### config.mk
export PLATFORM = asap7
export DESIGN_NAME = keypad_scanner
export DESIGN_NICKNAME = d
export VERILOG_FILES = /design/src/rtl/keypad_scanner.sv
export SDC_FILE = /design/constraint.sdc
export NUM_CORES = 1
export LEC_CHECK = 0
export ABC_AREA = 1
export BUFFER_PORTS_ARGS = -buffer_cell BUFx4_ASAP7_75t_R
export CAP_MARGIN = 20
export CORE_ASPECT_RATIO = 0.6
export CORE_MARGIN = 1
export CORE_UTILIZATION = 64
export CORNER = WC
export CTS_BUF_LIST = BUFx8_ASAP7_75t_R
export CTS_CLUSTER_DIAMETER = 50
export DETAILED_ROUTE_END_ITERATION = 8
export MAX_ROUTING_LAYER = M5
export PLACE_DENSITY = 0.9
export SLEW_MARGIN = 25
export SYNTH_ARGS = -nofsm -noshare
export SYNTH_HDL_FRONTEND = slang
export SYNTH_SLANG_ARGS = --single-unit
### constraint.sdc
# times in ps, capacitances in fF
create_clock -name clk -period 640 [get_ports clk]
set_input_delay 128 -clock clk [delete_from_list [all_inputs] [get_ports clk]]
set_output_delay 128 -clock clk [all_outputs]
set_load 1 [all_outputs]
### src/rtl/keypad_scanner.sv
// Scans a 4x4 active-low matrix keypad, debounces press and release, and
// hands the translated hex key to the processor through a valid/ack slot.
module keypad_scanner #(
    parameter int SCAN_DIV = 1000,
    parameter int DEBOUNCE = 4
) (
    input  logic        clk,
    input  logic        rst,
    input  logic [3:0]  row_in,
    output logic [3:0]  col_out,
    output logic [15:0] key_code,
    output logic        key_valid,
    input  logic        key_ack,
    output logic        key_pressed,
    output logic        overrun
);

    localparam int DIV_W = (SCAN_DIV > 2) ? $clog2(SCAN_DIV) : 1;
    localparam int DBN_W = $clog2(DEBOUNCE + 1);
    localparam logic [DIV_W-1:0] DIV_LAST = DIV_W'(SCAN_DIV - 1);
    localparam logic [DBN_W-1:0] DBN_LAST = DBN_W'(DEBOUNCE - 1);

    typedef enum logic [1:0] {
        ST_SCAN,
        ST_DEBOUNCE_DN,
        ST_PRESS_OK,
        ST_HELD
    } state_t;

    state_t           state, state_nxt;
    logic [DIV_W-1:0] div_cnt, div_nxt;
    logic [DBN_W-1:0] match_cnt, match_nxt;
    logic [1:0]       col, col_nxt;
    logic [1:0]       cap_row, cap_row_nxt;
    logic [3:0]       col_out_nxt;
    logic [15:0]      code_nxt;
    logic             valid_nxt, pressed_nxt, overrun_nxt;
    logic             sample, any_low, cap_low, advance;
    logic [1:0]       low_row;

    // Keypad legend; '*' and '#' are reported as E and F.
    function automatic logic [3:0] key_map(input logic [1:0] r, input logic [1:0] c);
        case ({r, c})
            4'b00_00: key_map = 4'h1;
            4'b00_01: key_map = 4'h2;
            4'b00_10: key_map = 4'h3;
            4'b00_11: key_map = 4'hA;
            4'b01_00: key_map = 4'h4;
            4'b01_01: key_map = 4'h5;
            4'b01_10: key_map = 4'h6;
            4'b01_11: key_map = 4'hB;
            4'b10_00: key_map = 4'h7;
            4'b10_01: key_map = 4'h8;
            4'b10_10: key_map = 4'h9;
            4'b10_11: key_map = 4'hC;
            4'b11_00: key_map = 4'hE;
            4'b11_01: key_map = 4'h0;
            4'b11_10: key_map = 4'hF;
            default:  key_map = 4'hD;
        endcase
    endfunction

    assign sample  = (div_cnt == DIV_LAST);
    assign any_low = ~&row_in;
    assign cap_low = ~row_in[cap_row];

    always_comb begin
        if (!row_in[0])      low_row = 2'd0;
        else if (!row_in[1]) low_row = 2'd1;
        else if (!row_in[2]) low_row = 2'd2;
        else                 low_row = 2'd3;
    end

    // NOTE: every next-state value is defaulted to its current value first so
    // that no branch leaves a signal unassigned and no latch is inferred.
    always_comb begin
        state_nxt   = state;
        match_nxt   = match_cnt;
        cap_row_nxt = cap_row;
        code_nxt    = key_code;
        valid_nxt   = key_valid;
        pressed_nxt = key_pressed;
        overrun_nxt = overrun;
        advance     = 1'b0;
        div_nxt     = sample ? '0 : div_cnt + DIV_W'(1);

        if (key_ack && key_valid) begin
            valid_nxt   = 1'b0;
            overrun_nxt = 1'b0;
        end

        case (state)
            ST_SCAN: begin
                if (sample) begin
                    if (any_low) begin
                        cap_row_nxt = low_row;
                        if (DEBOUNCE == 1) begin
                            state_nxt = ST_PRESS_OK;
                        end else begin
                            match_nxt = DBN_W'(1);
                            state_nxt = ST_DEBOUNCE_DN;
                        end
                    end else begin
                        advance = 1'b1;
                    end
                end
            end
            ST_DEBOUNCE_DN: begin
                if (sample) begin
                    if (!cap_low) begin
                        match_nxt = '0;
                        state_nxt = ST_SCAN;
                        advance   = 1'b1;
                    end else if (match_cnt == DBN_LAST) begin
                        match_nxt = '0;
                        state_nxt = ST_PRESS_OK;
                    end else begin
                        match_nxt = match_cnt + DBN_W'(1);
                    end
                end
            end
            ST_PRESS_OK: begin
                // An ack arriving in this very cycle frees the slot for the new key.
                if (!key_valid || key_ack) begin
                    code_nxt  = {12'h000, key_map(cap_row, col)};
                    valid_nxt = 1'b1;
                end else begin
                    overrun_nxt = 1'b1;
                end
                pressed_nxt = 1'b1;
                match_nxt   = '0;
                state_nxt   = ST_HELD;
            end
            default: begin
                if (sample) begin
                    if (cap_low) begin
                        match_nxt = '0;
                    end else if (match_cnt == DBN_LAST) begin
                        match_nxt   = '0;
                        pressed_nxt = 1'b0;
                        state_nxt   = ST_SCAN;
                        advance     = 1'b1;
                    end else begin
                        match_nxt = match_cnt + DBN_W'(1);
                    end
                end
            end
        endcase

        col_nxt     = advance ? col + 2'd1 : col;
        col_out_nxt = ~(4'b0001 << col_nxt);
    end

    // NOTE: registers use non-blocking assignments; reset is synchronous and
    // active-low, and takes priority over every other update.
    always_ff @(posedge clk) begin
        if (!rst) begin
            state       <= ST_SCAN;
            div_cnt     <= '0;
            match_cnt   <= '0;
            col         <= 2'd0;
            cap_row     <= 2'd0;
            col_out     <= 4'b1110;
            key_code    <= 16'h0000;
            key_valid   <= 1'b0;
            key_pressed <= 1'b0;
            overrun     <= 1'b0;
        end else begin
            state       <= state_nxt;
            div_cnt     <= div_nxt;
            match_cnt   <= match_nxt;
            col         <= col_nxt;
            cap_row     <= cap_row_nxt;
            col_out     <= col_out_nxt;
            key_code    <= code_nxt;
            key_valid   <= valid_nxt;
            key_pressed <= pressed_nxt;
            overrun     <= overrun_nxt;
        end
    end

endmodule

* Yosys cells after proc, flatten, opt, wreduce, memory -nomap -nowiden *
Memories as Yosys holds them, arrays and structs flattened. A register that Yosys moved wholly into a read port is not among the register bits.
Index checks and enable logic that the tools add are counted.

word-level totals
  register bits after elaboration = 26
  memory bits (read-only) = 64
  bits of input ports = 7
  memories kept = 1

memory list
  memory           words  bits a word  rd ports  clocked after Yosys merged registers in  wr ports  RTL line  RTL
  (no name shown)  16     4            1         1                                        0         43        case ({r, c})

cells by class
  add/sub/neg operators = 3
  $lt $le $gt $ge = 1
  equal/unequal tests = 8
  shifts and indexed selects = 1
  mux-type cells = 41
  bitwise gates (word level) = 4
  reduce and logical (&&, ||, !) cells = 18

operators by type and width
  cell                   number
  $mux 2                 11
  $mux 3                 7
  $mux 1                 18
  $reduce_and 4->1       3
  $add 10x1->10 const B  1
  $eq 10x10->1 const B   1
  $pmux 3 s3             1
  $reduce_bool 4->1      2
  $reduce_and 7->1       1
  $ne 2x2->1 const B     3
  $pmux 2 s3             1
  $reduce_bool 2->1      3
  $not 4->4              1
  $reduce_or 2->1        2
  $shl 1x2->4 const A    1
  $add 3x1->3 const B    1
  $eq 3x2->1 const B     1
  $lt 2x3->1 const B     1
  $ne 3x3->1 const B     1
  $not 1->1              3
  $pmux 1 s3             1
  $reduce_and 3->1       1
  $add 2x1->2 const B    1
  $bmux 1 s2             1
  8 further kinds        9

* Depth between registers and ports, before layout *
Gate-level depths: netlist (run 1).

  depth after elaboration = 8
  mapped depth = 10
  gate-level depth less buffers = 10

* Worst setup path after synthesis (run 1) *
Ideal clock, no wire load.

  kind = flip-flop to flip-flop
  start = register state[0]
  end = register key_code[0]
  arrival time = 370.4 ps
  required time = 631.5 ps
  slack = 261.1 ps
  cell stages (with the launch flop) = 9
  path buffers = 1
  period minus slack after synthesis = 378.9 ps
  cells stage by stage = DFFHQNx1 INVx2 NOR2x2 INVx2 NOR2x1 INVx1 NAND2x1 OA211x2 BUFx2

on the way
  longest elaborated chain between the ends = 2

RTL lines
  what                        RTL line  RTL
  from (decl)                 30        state_t state, state_nxt;
  from (signal assigned)      169       state <= state_nxt;
  $eq 2x2->1                  92        case (state)
  $reduce_and 2->1 (no line)  --
  to (decl)                   11        output logic [15:0] key_code,

No other way between the ends.
A chain may end at the register's enable or synchronous reset.

* Worst setup path after layout (run 1) *
  start = register cap_row[0]
  end = register col_out[1]

on the way
  longest elaborated chain between the ends = 8

RTL lines
  what                              RTL line  RTL
  from (decl)                       34        logic [1:0] cap_row, cap_row_nxt;
  from (signal assigned)            173       cap_row <= cap_row_nxt;
  $bmux 1 s2 (*)                    65        assign cap_low = ~row_in[cap_row];
  $mux 1 (implied by the code) (*)  65
  $mux 1 (on tied branches)         136, 110
  $mux 1 (on tied branches)         135, 109
  $pmux 1 s3 (*)                    92
  $mux 2 (*)                        150       col_nxt = advance ? col + 2'd1 : col;
  $shl 1x2->4 (*)                   151       col_out_nxt = ~(4'b0001 << col_nxt);
  $not 4->4 (*)                     151
  to (signal assigned)              174       col_out <= col_out_nxt;
  to (decl)                         10        output logic [3:0] col_out,

Mark *: on every way between the ends. The rest lies on a longest branch, timed or not. The select of a mux whose other input is x is not followed.

==> impl_metrics.ini, run 1 <==
[routing]
drtPass1Iterations = 3
dr_wl_m4_um = 42
wire_per_inst_um = 1.55
via_per_inst = 6.26
vias = 1803
dr_wl_m3_um = 176
routedLengthm2_um = 217
wirelength_um = 446
drtIter0Drc = 38
drc = 0
drtAntennaViolNets = 0

[setup_path]
cp_slowest_cell = DFFHQNx1
crit_buf_inv = 1
required_ps = 683
path_class = flop to flop
startpoint = cap_row[0]
critPathTopFamily = flip-flops
reg2reg_from = cap_row[0]
cpPeakStageDelay_ps = 157
path_cells = INVx2, NAND2x1, AOI21x1, NOR2x2, OAI21x1, NAND3x1, AOI21x1, NAND2x1
crit_path_start_kind = flop
cp_max_fo = 11
cp.arrival_ps = 501
worstSetupEndpointType = flop

[clock_tree]
clk_pin_slew_ps = 20
cts_buffers = 5
cts_buffer_depth = 2
cts.repair.resized = 0
clk_latency_ps = 67
cts_max_level = 2
cts_tree = done
cts.sinks = 30
cts_root_buf = BUFx8
postCtsHoldBufs = 0
postCtsSetupBuffers = 0

[floorplan]
dieArea_um2 = 76.0
initial_core_util_pct = 68.6
die_w_um = 10.6
core_um2 = 41.5
dieHeight_um = 7.16
fp-row-count = 18
ioPinCount = 30

[hold_path]
min_from = match_cnt[2]
hold_path_class = flop to flop

[yosys]
synth_area_um2 = 28.4
yosys_register_bits = 30
synthCells = 238
synth_seq_area_share_pct = 30.8
yosys_warnings = 1
synth.distinct_cells = 29
postSynthAreaPerCell_um2 = 0.120

[place]
place_congestion = 0.606
dp_hpwl_um = 364
dp.cells = 280
numPortBuffers = 17

[timing]
period_share_pct = 71.5
final_max_slew_viol_count = 0
clock.fmax_mhz = 2180
min_period_ps = 458
hold_viol = 0
slew_headroom_pct = 40.3
setup_viol = 0
skew_ps = 2.73
tightest_slew_ps = 191
rsz0062_at_grt = no
tns_ps = 0

[layout]
final_util_pct = 74.8
antenna_cells = 0
layout-drive-gt1-share_pct = 27.8
syn_to_final_growth_pct = 9.02
final_cell_mix = 32 x INVx1, 30 x DFFHQNx1, 23 x AOI21x1
layout_commonest_cell = INVx1
layout.cells.non_filler = 288
layout.nets = 258

[global_routing]
grt_pass1_vias = 1686
grt_pass1_wl_um = 774
grt_max_degree = 12
grt-ovfl-total = 0
grtUsageTotal_pct = 10.7

[power]
p_per_area_mw_per_mm2 = 3360
ir_drop_mv = 1.43
p_leak_uw = 0.406

[run]
cap_viol_max_count = 0

[run_status]
status = completed
## logic make-up after synthesis
kind of cell / synth area share, %
AO/OA/AOI/OAI: 25.1
XOR/XNOR: 1.13
buffers and inverters: 13.2
flip-flops: 30.8
other: 0.154
AND/OR/NAND/NOR: 29.6
## metrics by stage
step                      area [µm²]  hold slack (ps)  worst slack, ps  total power (µW)
after global placement          29.8             90.5              205              63.1
after global routing            31.0             95.8              165               107
final                           31.0             90.9              182               104
after CTS                       31.0             91.6              186               105
after detailed placement        29.8             89.6              186              63.3
after floorplan                 28.9             86.2              261              61.3
## Yosys cell counts, drive strengths merged
master | n | share of area (%)
NOR2 | 23 | 8.1
TIELO | 1 | 0.15
NAND2 | 24 | 8.2
INV | 40 | 6.6
AOI211 | 1 | 0.62
AND2 | 8 | 2.7
AO21 | 15 | 4.6
BUF | 22 | 6.7
NOR3 | 4 | 2.3
AND4 | 1 | 0.36
OR3 | 2 | 0.62
XOR2 | 2 | 1.1
OAI21 | 12 | 4.9
AOI21 | 23 | 9.4
NAND3 | 9 | 5.5
DFFHQN | 30 | 31
AND3 | 5 | 1.6
OA21 | 12 | 4.3
OR2 | 1 | 0.31
OA211 | 3 | 1.2
## state kept, by name (all words and copies together), names as in the netlist, 2 cells and up
name,cells
cap_row,2
col_out,4
match_cnt,3
div_cnt,10
col,2
key_code,4
state,2
## final timing paths
path / end / slack, ps / cells past startpoint
hold reg to reg: match_cnt[2] / 91 / 1
setup / recovery: col_out[1] / 182 / 8
setup reg to reg: col_out[1] / 182 / 8
hold / removal: match_cnt[2] / 91 / 1
## final cells by class
cell class / count / area (µm²)
multi-input cells: 145 / 15.9
tie cells: 12 / 0.525
repair buffers: 17 / 1.74
flip-flops and latches: 30 / 8.75
inverters: 40 / 1.87
clock inverters: 2 / 0.146
well taps: 36 / 1.05
clock buffers: 6 / 1.05
fillers: 222 / 10.5
## report_power, final
part	internal, µW	leakage (µW)	switching [µW]	total (µW)
registers	46.1	0.0790	1.56	47.8
clock network	25.7	0.0219	16.6	42.3
logic	5.90	0.305	7.87	14.1
## worst reg2reg max path, stage by stage (launching register included)
cell and delay, ps:
DFFHQNx1 157, INVx2 52, NAND2x1 32, AOI21x1 25, NOR2x2 37, OAI21x1 42, NAND3x1 33, AOI21x1 31
NAND2x1 26
## layer usage
layer / track usage (%) / part of all wire (%) / up-vias
M7: - / 0 / -
M2: 21.2 / 49 / 937
M4: 3.82 / 9.4 / 15
M6: - / 0 / 0
M5: 2.38 / 2.2 / 0
M3: 13.0 / 39 / 96
M1: - / - / 755
(Power assumes the default switching activity.)
==> inputs of run 2 (changes only) <==
--- a/config.mk
+++ b/config.mk
@@ -10,13 +10,13 @@
 export CAP_MARGIN = 20
 export CORE_ASPECT_RATIO = 0.6
 export CORE_MARGIN = 1
-export CORE_UTILIZATION = 64
+export CORE_UTILIZATION = 59
 export CORNER = WC
 export CTS_BUF_LIST = BUFx8_ASAP7_75t_R
 export CTS_CLUSTER_DIAMETER = 50
 export DETAILED_ROUTE_END_ITERATION = 8
 export MAX_ROUTING_LAYER = M5
-export PLACE_DENSITY = 0.9
+export PLACE_DENSITY = 0.84
 export SLEW_MARGIN = 25
 export SYNTH_ARGS = -nofsm -noshare
 export SYNTH_HDL_FRONTEND = slang
==> constraint.sdc (replaced) <==
# times in ps, capacitances in fF
create_clock -name clk -period 450 [get_ports clk]
set_input_delay 90 -clock clk [delete_from_list [all_inputs] [get_ports clk]]
set_output_delay 90 -clock clk [all_outputs]
set_load 1 [all_outputs]
==> run 2 against run 1 <==
Effect of this change:
- final area grew 1.2%
- critical path depth grew 1
- clock skew is 0.47 ps higher
- clock-buffer cell count fell by 1
- power rose by 36%
- critical path type unchanged
- flip-flop and latch count unchanged
- setup slack worse by 130 ps
- routed wire length shrank 4.7%
- hold slack got worse by 11 ps
- critical endpoint is now state[1]
- sequential power grew 42%
- non-clock buffer count increased by 5
==> impl_metrics.ini, run 2 (same netlist as run 1, synthesis figures left out) <==
[run_status]
status = completed

[place]
place_congestion = 0.546
dp.cells = 287
numPortBuffers = 17
dp_hpwl_um = 354

[setup_path]
required_ps = 509
worstSetupEndpointType = flop
crit_path_start_kind = flop
path_cells = NOR2x2, NAND3x2, INVx2, NAND2x2, AOI21x1, NAND2x1, NOR2x1, INVx1, AOI21x1
crit_top_cell = AOI21x1
cp_max_fo = 6
crit_buf_inv = 2
cpPeakStageDelay_ps = 96
cp_slowest_cell = DFFHQNx1
cp.arrival_ps = 457
critPathTopFamily = simple AND/OR/NAND/NOR gates
path_class = flop to flop

[clock_tree]
clk_pin_slew_ps = 20
cts_root_buf = BUFx8
postCtsHoldBufs = 0
cts_buffers = 5
cts.repair.resized = 0
cts_buffer_depth = 2
clk_latency_ps = 66
cts_tree = done
postCtsSetupBuffers = 0
cts_max_level = 2
cts.sinks = 30

[timing]
slew_headroom_pct = 50.4
rsz0062_at_grt = no
setup_viol = 0
clock.fmax_mhz = 2510
hold_viol = 0
min_period_ps = 398
period_share_pct = 88.4
tns_ps = 0
skew_ps = 3.20
final_max_slew_viol_count = 0
tightest_slew_ps = 159

[power]
p_per_area_mw_per_mm2 = 4520
p_total_uw = 142
p_leak_uw = 0.413
ir_drop_mv = 2.09

[global_routing]
grt_max_degree = 11
grt_pass1_wl_um = 754
grt-ovfl-total = 0
grt_pass1_vias = 1708
grtUsageTotal_pct = 9.53

[layout]
reg.largest.list = div_cnt: 10 flops, col_out: 4 flops, key_code: 4 flops
regArea_um2 = 8.75
final_cell_mix = 32 x INVx1, 30 x DFFHQNx1, 23 x AOI21x1
layout_commonest_cell = INVx1
layout.nets = 263
fillers = 255
antenna_cells = 0
largest_register_ffs = 10
layout.cells.non_filler = 295
multi_input_area_um2 = 15.9
regMostFlops = div_cnt
syn_to_final_growth_pct = 10.3
layout-drive-gt1-share_pct = 29.2

[routing]
wire_per_inst_um = 1.44
via_per_inst = 6.27
vias = 1849
wirelength_um = 425
drc = 0
drtAntennaViolNets = 0
drtIter0Drc = 27
drtPass1Iterations = 2

[floorplan]
die_w_um = 11.0
initial_core_util_pct = 62.2
dieArea_um2 = 80.9
ioPinCount = 30
dieHeight_um = 7.38
fp-row-count = 19
core_um2 = 45.7

[hold_path]
hold_path_class = input port to flop

[run]
cap_viol_max_count = 0
==> run 2: worst min-delay path: stages <==
cell and delay, ps:
BUFx4 46, OAI21x1 16, AOI21x1 12
==> run 2: per-layer routing <==
metal	GRT usage [%]	wire [µm]
M2	19.0	209
M3	11.9	167
M4	2.89	41
M5	1.86	7
M6	-	0
M7	-	0
==> run 2: worst paths after layout <==
kind / slack (ps) / cells after the start / startpoint / to
max reg2reg: 52 / 9 / div_cnt[0] / state[1]
min: 80 / 3 / rst / cap_row[1]
max: 52 / 9 / div_cnt[0] / state[1]
min reg2reg: 91 / 1 / match_cnt[2] / match_cnt[2]
==> run 2: power breakdown <==
group	switching, µW	internal, µW
combinational	11.5	8.57
clock	22.6	31.1
sequential	1.95	65.7
==> run 2: area by class of cell <==
| type | instances | area share [%] |
|---|---|---|
| well taps | 38 | 3.53 |
| tie cells | 12 | 1.67 |
| flip-flops and latches | 30 | 27.9 |
| inverters | 40 | 5.95 |
| repair buffers | 22 | 6.92 |
| multi-input cells | 145 | 50.7 |
| clock inverters | 3 | 0.604 |
| clock buffers | 5 | 2.79 |
==> run 2: through the flow <==
| step | util, % | instance area, µm² | worst slack [ps] | hold slack, ps |
|---|---|---|---|---|
| floorplan | - | 28.9 | 71.1 | 86.2 |
| global placement | 66.3 | 30.3 | 64.8 | 92.7 |
| detailed placement | 66.3 | 30.3 | 52.2 | 89.5 |
| CTS | 68.6 | 31.4 | 52.8 | 78.1 |
| global route | 68.6 | 31.4 | 30.6 | 80.0 |
| finish | 68.6 | 31.4 | 52.2 | 79.7 |
==> inputs of run 3 (changes only) <==
--- a/config.mk
+++ b/config.mk
@@ -10,13 +10,14 @@
 export CAP_MARGIN = 20
 export CORE_ASPECT_RATIO = 0.6
 export CORE_MARGIN = 1
-export CORE_UTILIZATION = 59
+export CORE_UTILIZATION = 40
 export CORNER = WC
 export CTS_BUF_LIST = BUFx8_ASAP7_75t_R
 export CTS_CLUSTER_DIAMETER = 50
+export CTS_CLUSTER_SIZE = 8
 export DETAILED_ROUTE_END_ITERATION = 8
 export MAX_ROUTING_LAYER = M5
-export PLACE_DENSITY = 0.84
+export PLACE_DENSITY = 0.62
 export SLEW_MARGIN = 25
 export SYNTH_ARGS = -nofsm -noshare
 export SYNTH_HDL_FRONTEND = slang
==> run 3 against run 2 <==
Effect of this change:
- via count decreased by 3.3%
- combinational power is 2% lower
- register-to-register slack got worse by 15 ps
- final area is 0.70% higher
- sequential share of layout area fell by 0.19 points
- utilization shrank 22 points
- fmax is 3.7% lower
- critical path depth is 3 lower
- clock power increased by 8.2%
- die area grew 36%
- power grew 2.9%
- critical path type unchanged
- largest cell class unchanged
==> impl_metrics.ini, run 3 (same netlist as run 1, synthesis figures left out) <==
[timing]
skew_ps = 2.50
tightest_slew_ps = 191
rsz0062_at_grt = no
hold_viol = 0
final_max_slew_viol_count = 0
clock.fmax_mhz = 2420
tns_ps = 0
min_period_ps = 413
slew_headroom_pct = 40.5
setup_viol = 0
period_share_pct = 91.8

[floorplan]
ioPinCount = 30
dieHeight_um = 8.53
die_w_um = 12.9
dieArea_um2 = 110
core_um2 = 67.4
initial_core_util_pct = 42.2
fp-row-count = 23

[clock_tree]
clk_pin_slew_ps = 20
postCtsHoldBufs = 0
cts_root_buf = BUFx8
cts_tree = done
clk_latency_ps = 66
postCtsSetupBuffers = 0
cts.repair.resized = 0
cts_buffer_depth = 2
cts_max_level = 2
cts_buffers = 5
cts.sinks = 30

[power]
ir_drop_mv = 2.82
seqPwrFrac_pct = 46.6
p_int_uw = 110
p_per_area_mw_per_mm2 = 4610
p_sw_uw = 35.3
combPwrFrac_pct = 13.6
netSwitchingFraction_pct = 24.2
p_clk_share_pct = 39.8
p_leak_uw = 0.414

[place]
numPortBuffers = 17
place_congestion = 0.549
dp_hpwl_um = 352
place_area_um2 = 30.5
dp.cells = 294

[hold_path]
whs_endpoint = cap_row[1]
whs_path_depth = 3
min_from = rst
hold_path_class = input port to flop

[global_routing]
grt-ovfl-total = 0
grt_pass1_wl_um = 735
grt_pass1_vias = 1623
grt_max_degree = 12
grtUsageTotal_pct = 6.84

[routing]
via_per_inst = 5.94
drc = 0
drtAntennaViolNets = 0
drtPass1Iterations = 3
wirelength_um = 434
vias = 1788
wire_per_inst_um = 1.44
drtIter0Drc = 21

[layout]
final_cell_mix = 32 x INVx1, 30 x DFFHQNx1, 23 x AOI21x1
layout.nets = 262
layout_commonest_cell = INVx1
multi_input_area_um2 = 15.9
layout.cells.non_filler = 301
regArea_um2 = 8.75
regMostFlops = div_cnt
largest_register_ffs = 10
final_cell_area_um2 = 31.6
fillers = 357
reg.largest.list = div_cnt: 10 flops, col_out: 4 flops, key_code: 4 flops
layout-drive-gt1-share_pct = 28.6
antenna_cells = 0
syn_to_final_growth_pct = 11.1

[setup_path]
worstSetupEndpointType = flop
reg2reg_from = state[1]
crit_path_start_kind = flop
r2r_cells = 6
path_class = flop to flop
cp_max_fo = 8
reg2reg_slack_ps = 37
cp.arrival_ps = 473
reg2reg_to = key_code[0]
required_ps = 510

[run]
cap_viol_max_count = 0

[run_status]
status = completed
run 3: changes by cell type in the layout (fill, tap and decap cells not counted):
| cell | before | now |
|---|---|---|
| BUFx8 | 5 | 6 |
| INVx2 | 10 | 8 |
| BUFx2 | 4 | 3 |
run 3: metrics by stage:
stage / hold WS, ps / util [%] / worst slack, ps / total power, µW
2_1_floorplan: 86.2 / - / 71.1 / 87.0
3_3_place_gp: 92.6 / 45.2 / 36.8 / 89.9
3_5_place_dp: 90.1 / 45.2 / 38.5 / 89.8
4_1_cts: 80.4 / 46.9 / 35.8 / 147
5_1_grt: 82.6 / 46.9 / 16.9 / 150
6_report: 80.1 / 46.9 / 37.0 / 146
run 3: cell type report:
cell class,count,area share [%]
multi-input combinational,145,50.3
sequential,30,27.7
timing repair buffer,21,6.65
inverter,40,5.91
tap,46,4.25
clock buffer,6,3.32
tie,12,1.66
clock inverter,1,0.231
run 3: power by group through the flow:
stage                     combinational (µW)  sequential [µW]  clock (µW)
final                                   19.8             68.0        58.1
after global routing                    21.1             68.1        61.0
after CTS                               19.9             68.0        59.0
after detailed placement                19.8             70.0           0
after global placement                  19.9             70.0           0
after floorplan                         17.7             69.3           0
run 3: worst max-delay path: stages (launching register included):
cell	delay (ps)
DFFHQNx1	137
NOR2x2	59
INVx2	49
NOR2x1	43
INVx1	44
NAND2x1	18
OA211x2	54
run 3: layer usage:
metal / global-route usage, % / vias up / wire (µm)
M7: - / - / 0
M2: 14.6 / 933 / 237
M3: 7.57 / 78 / 156
M1: - / 762 / -
M6: - / 0 / 0
M5: 1.57 / 0 / 10
M4: 2.14 / 15 / 30
run 3: worst max-delay path by stage:
stage                   from           to  slack [ps]  depth (start not counted)
CTS                 state[1]  key_code[0]          36                          6
finish              state[1]  key_code[0]          37                          6
detailed placement  state[1]  key_code[0]          39                          6
global route        state[1]  key_code[0]          17                          6
global placement    state[1]  key_code[0]          37                          6
floorplan           state[0]  key_code[0]          71                          8
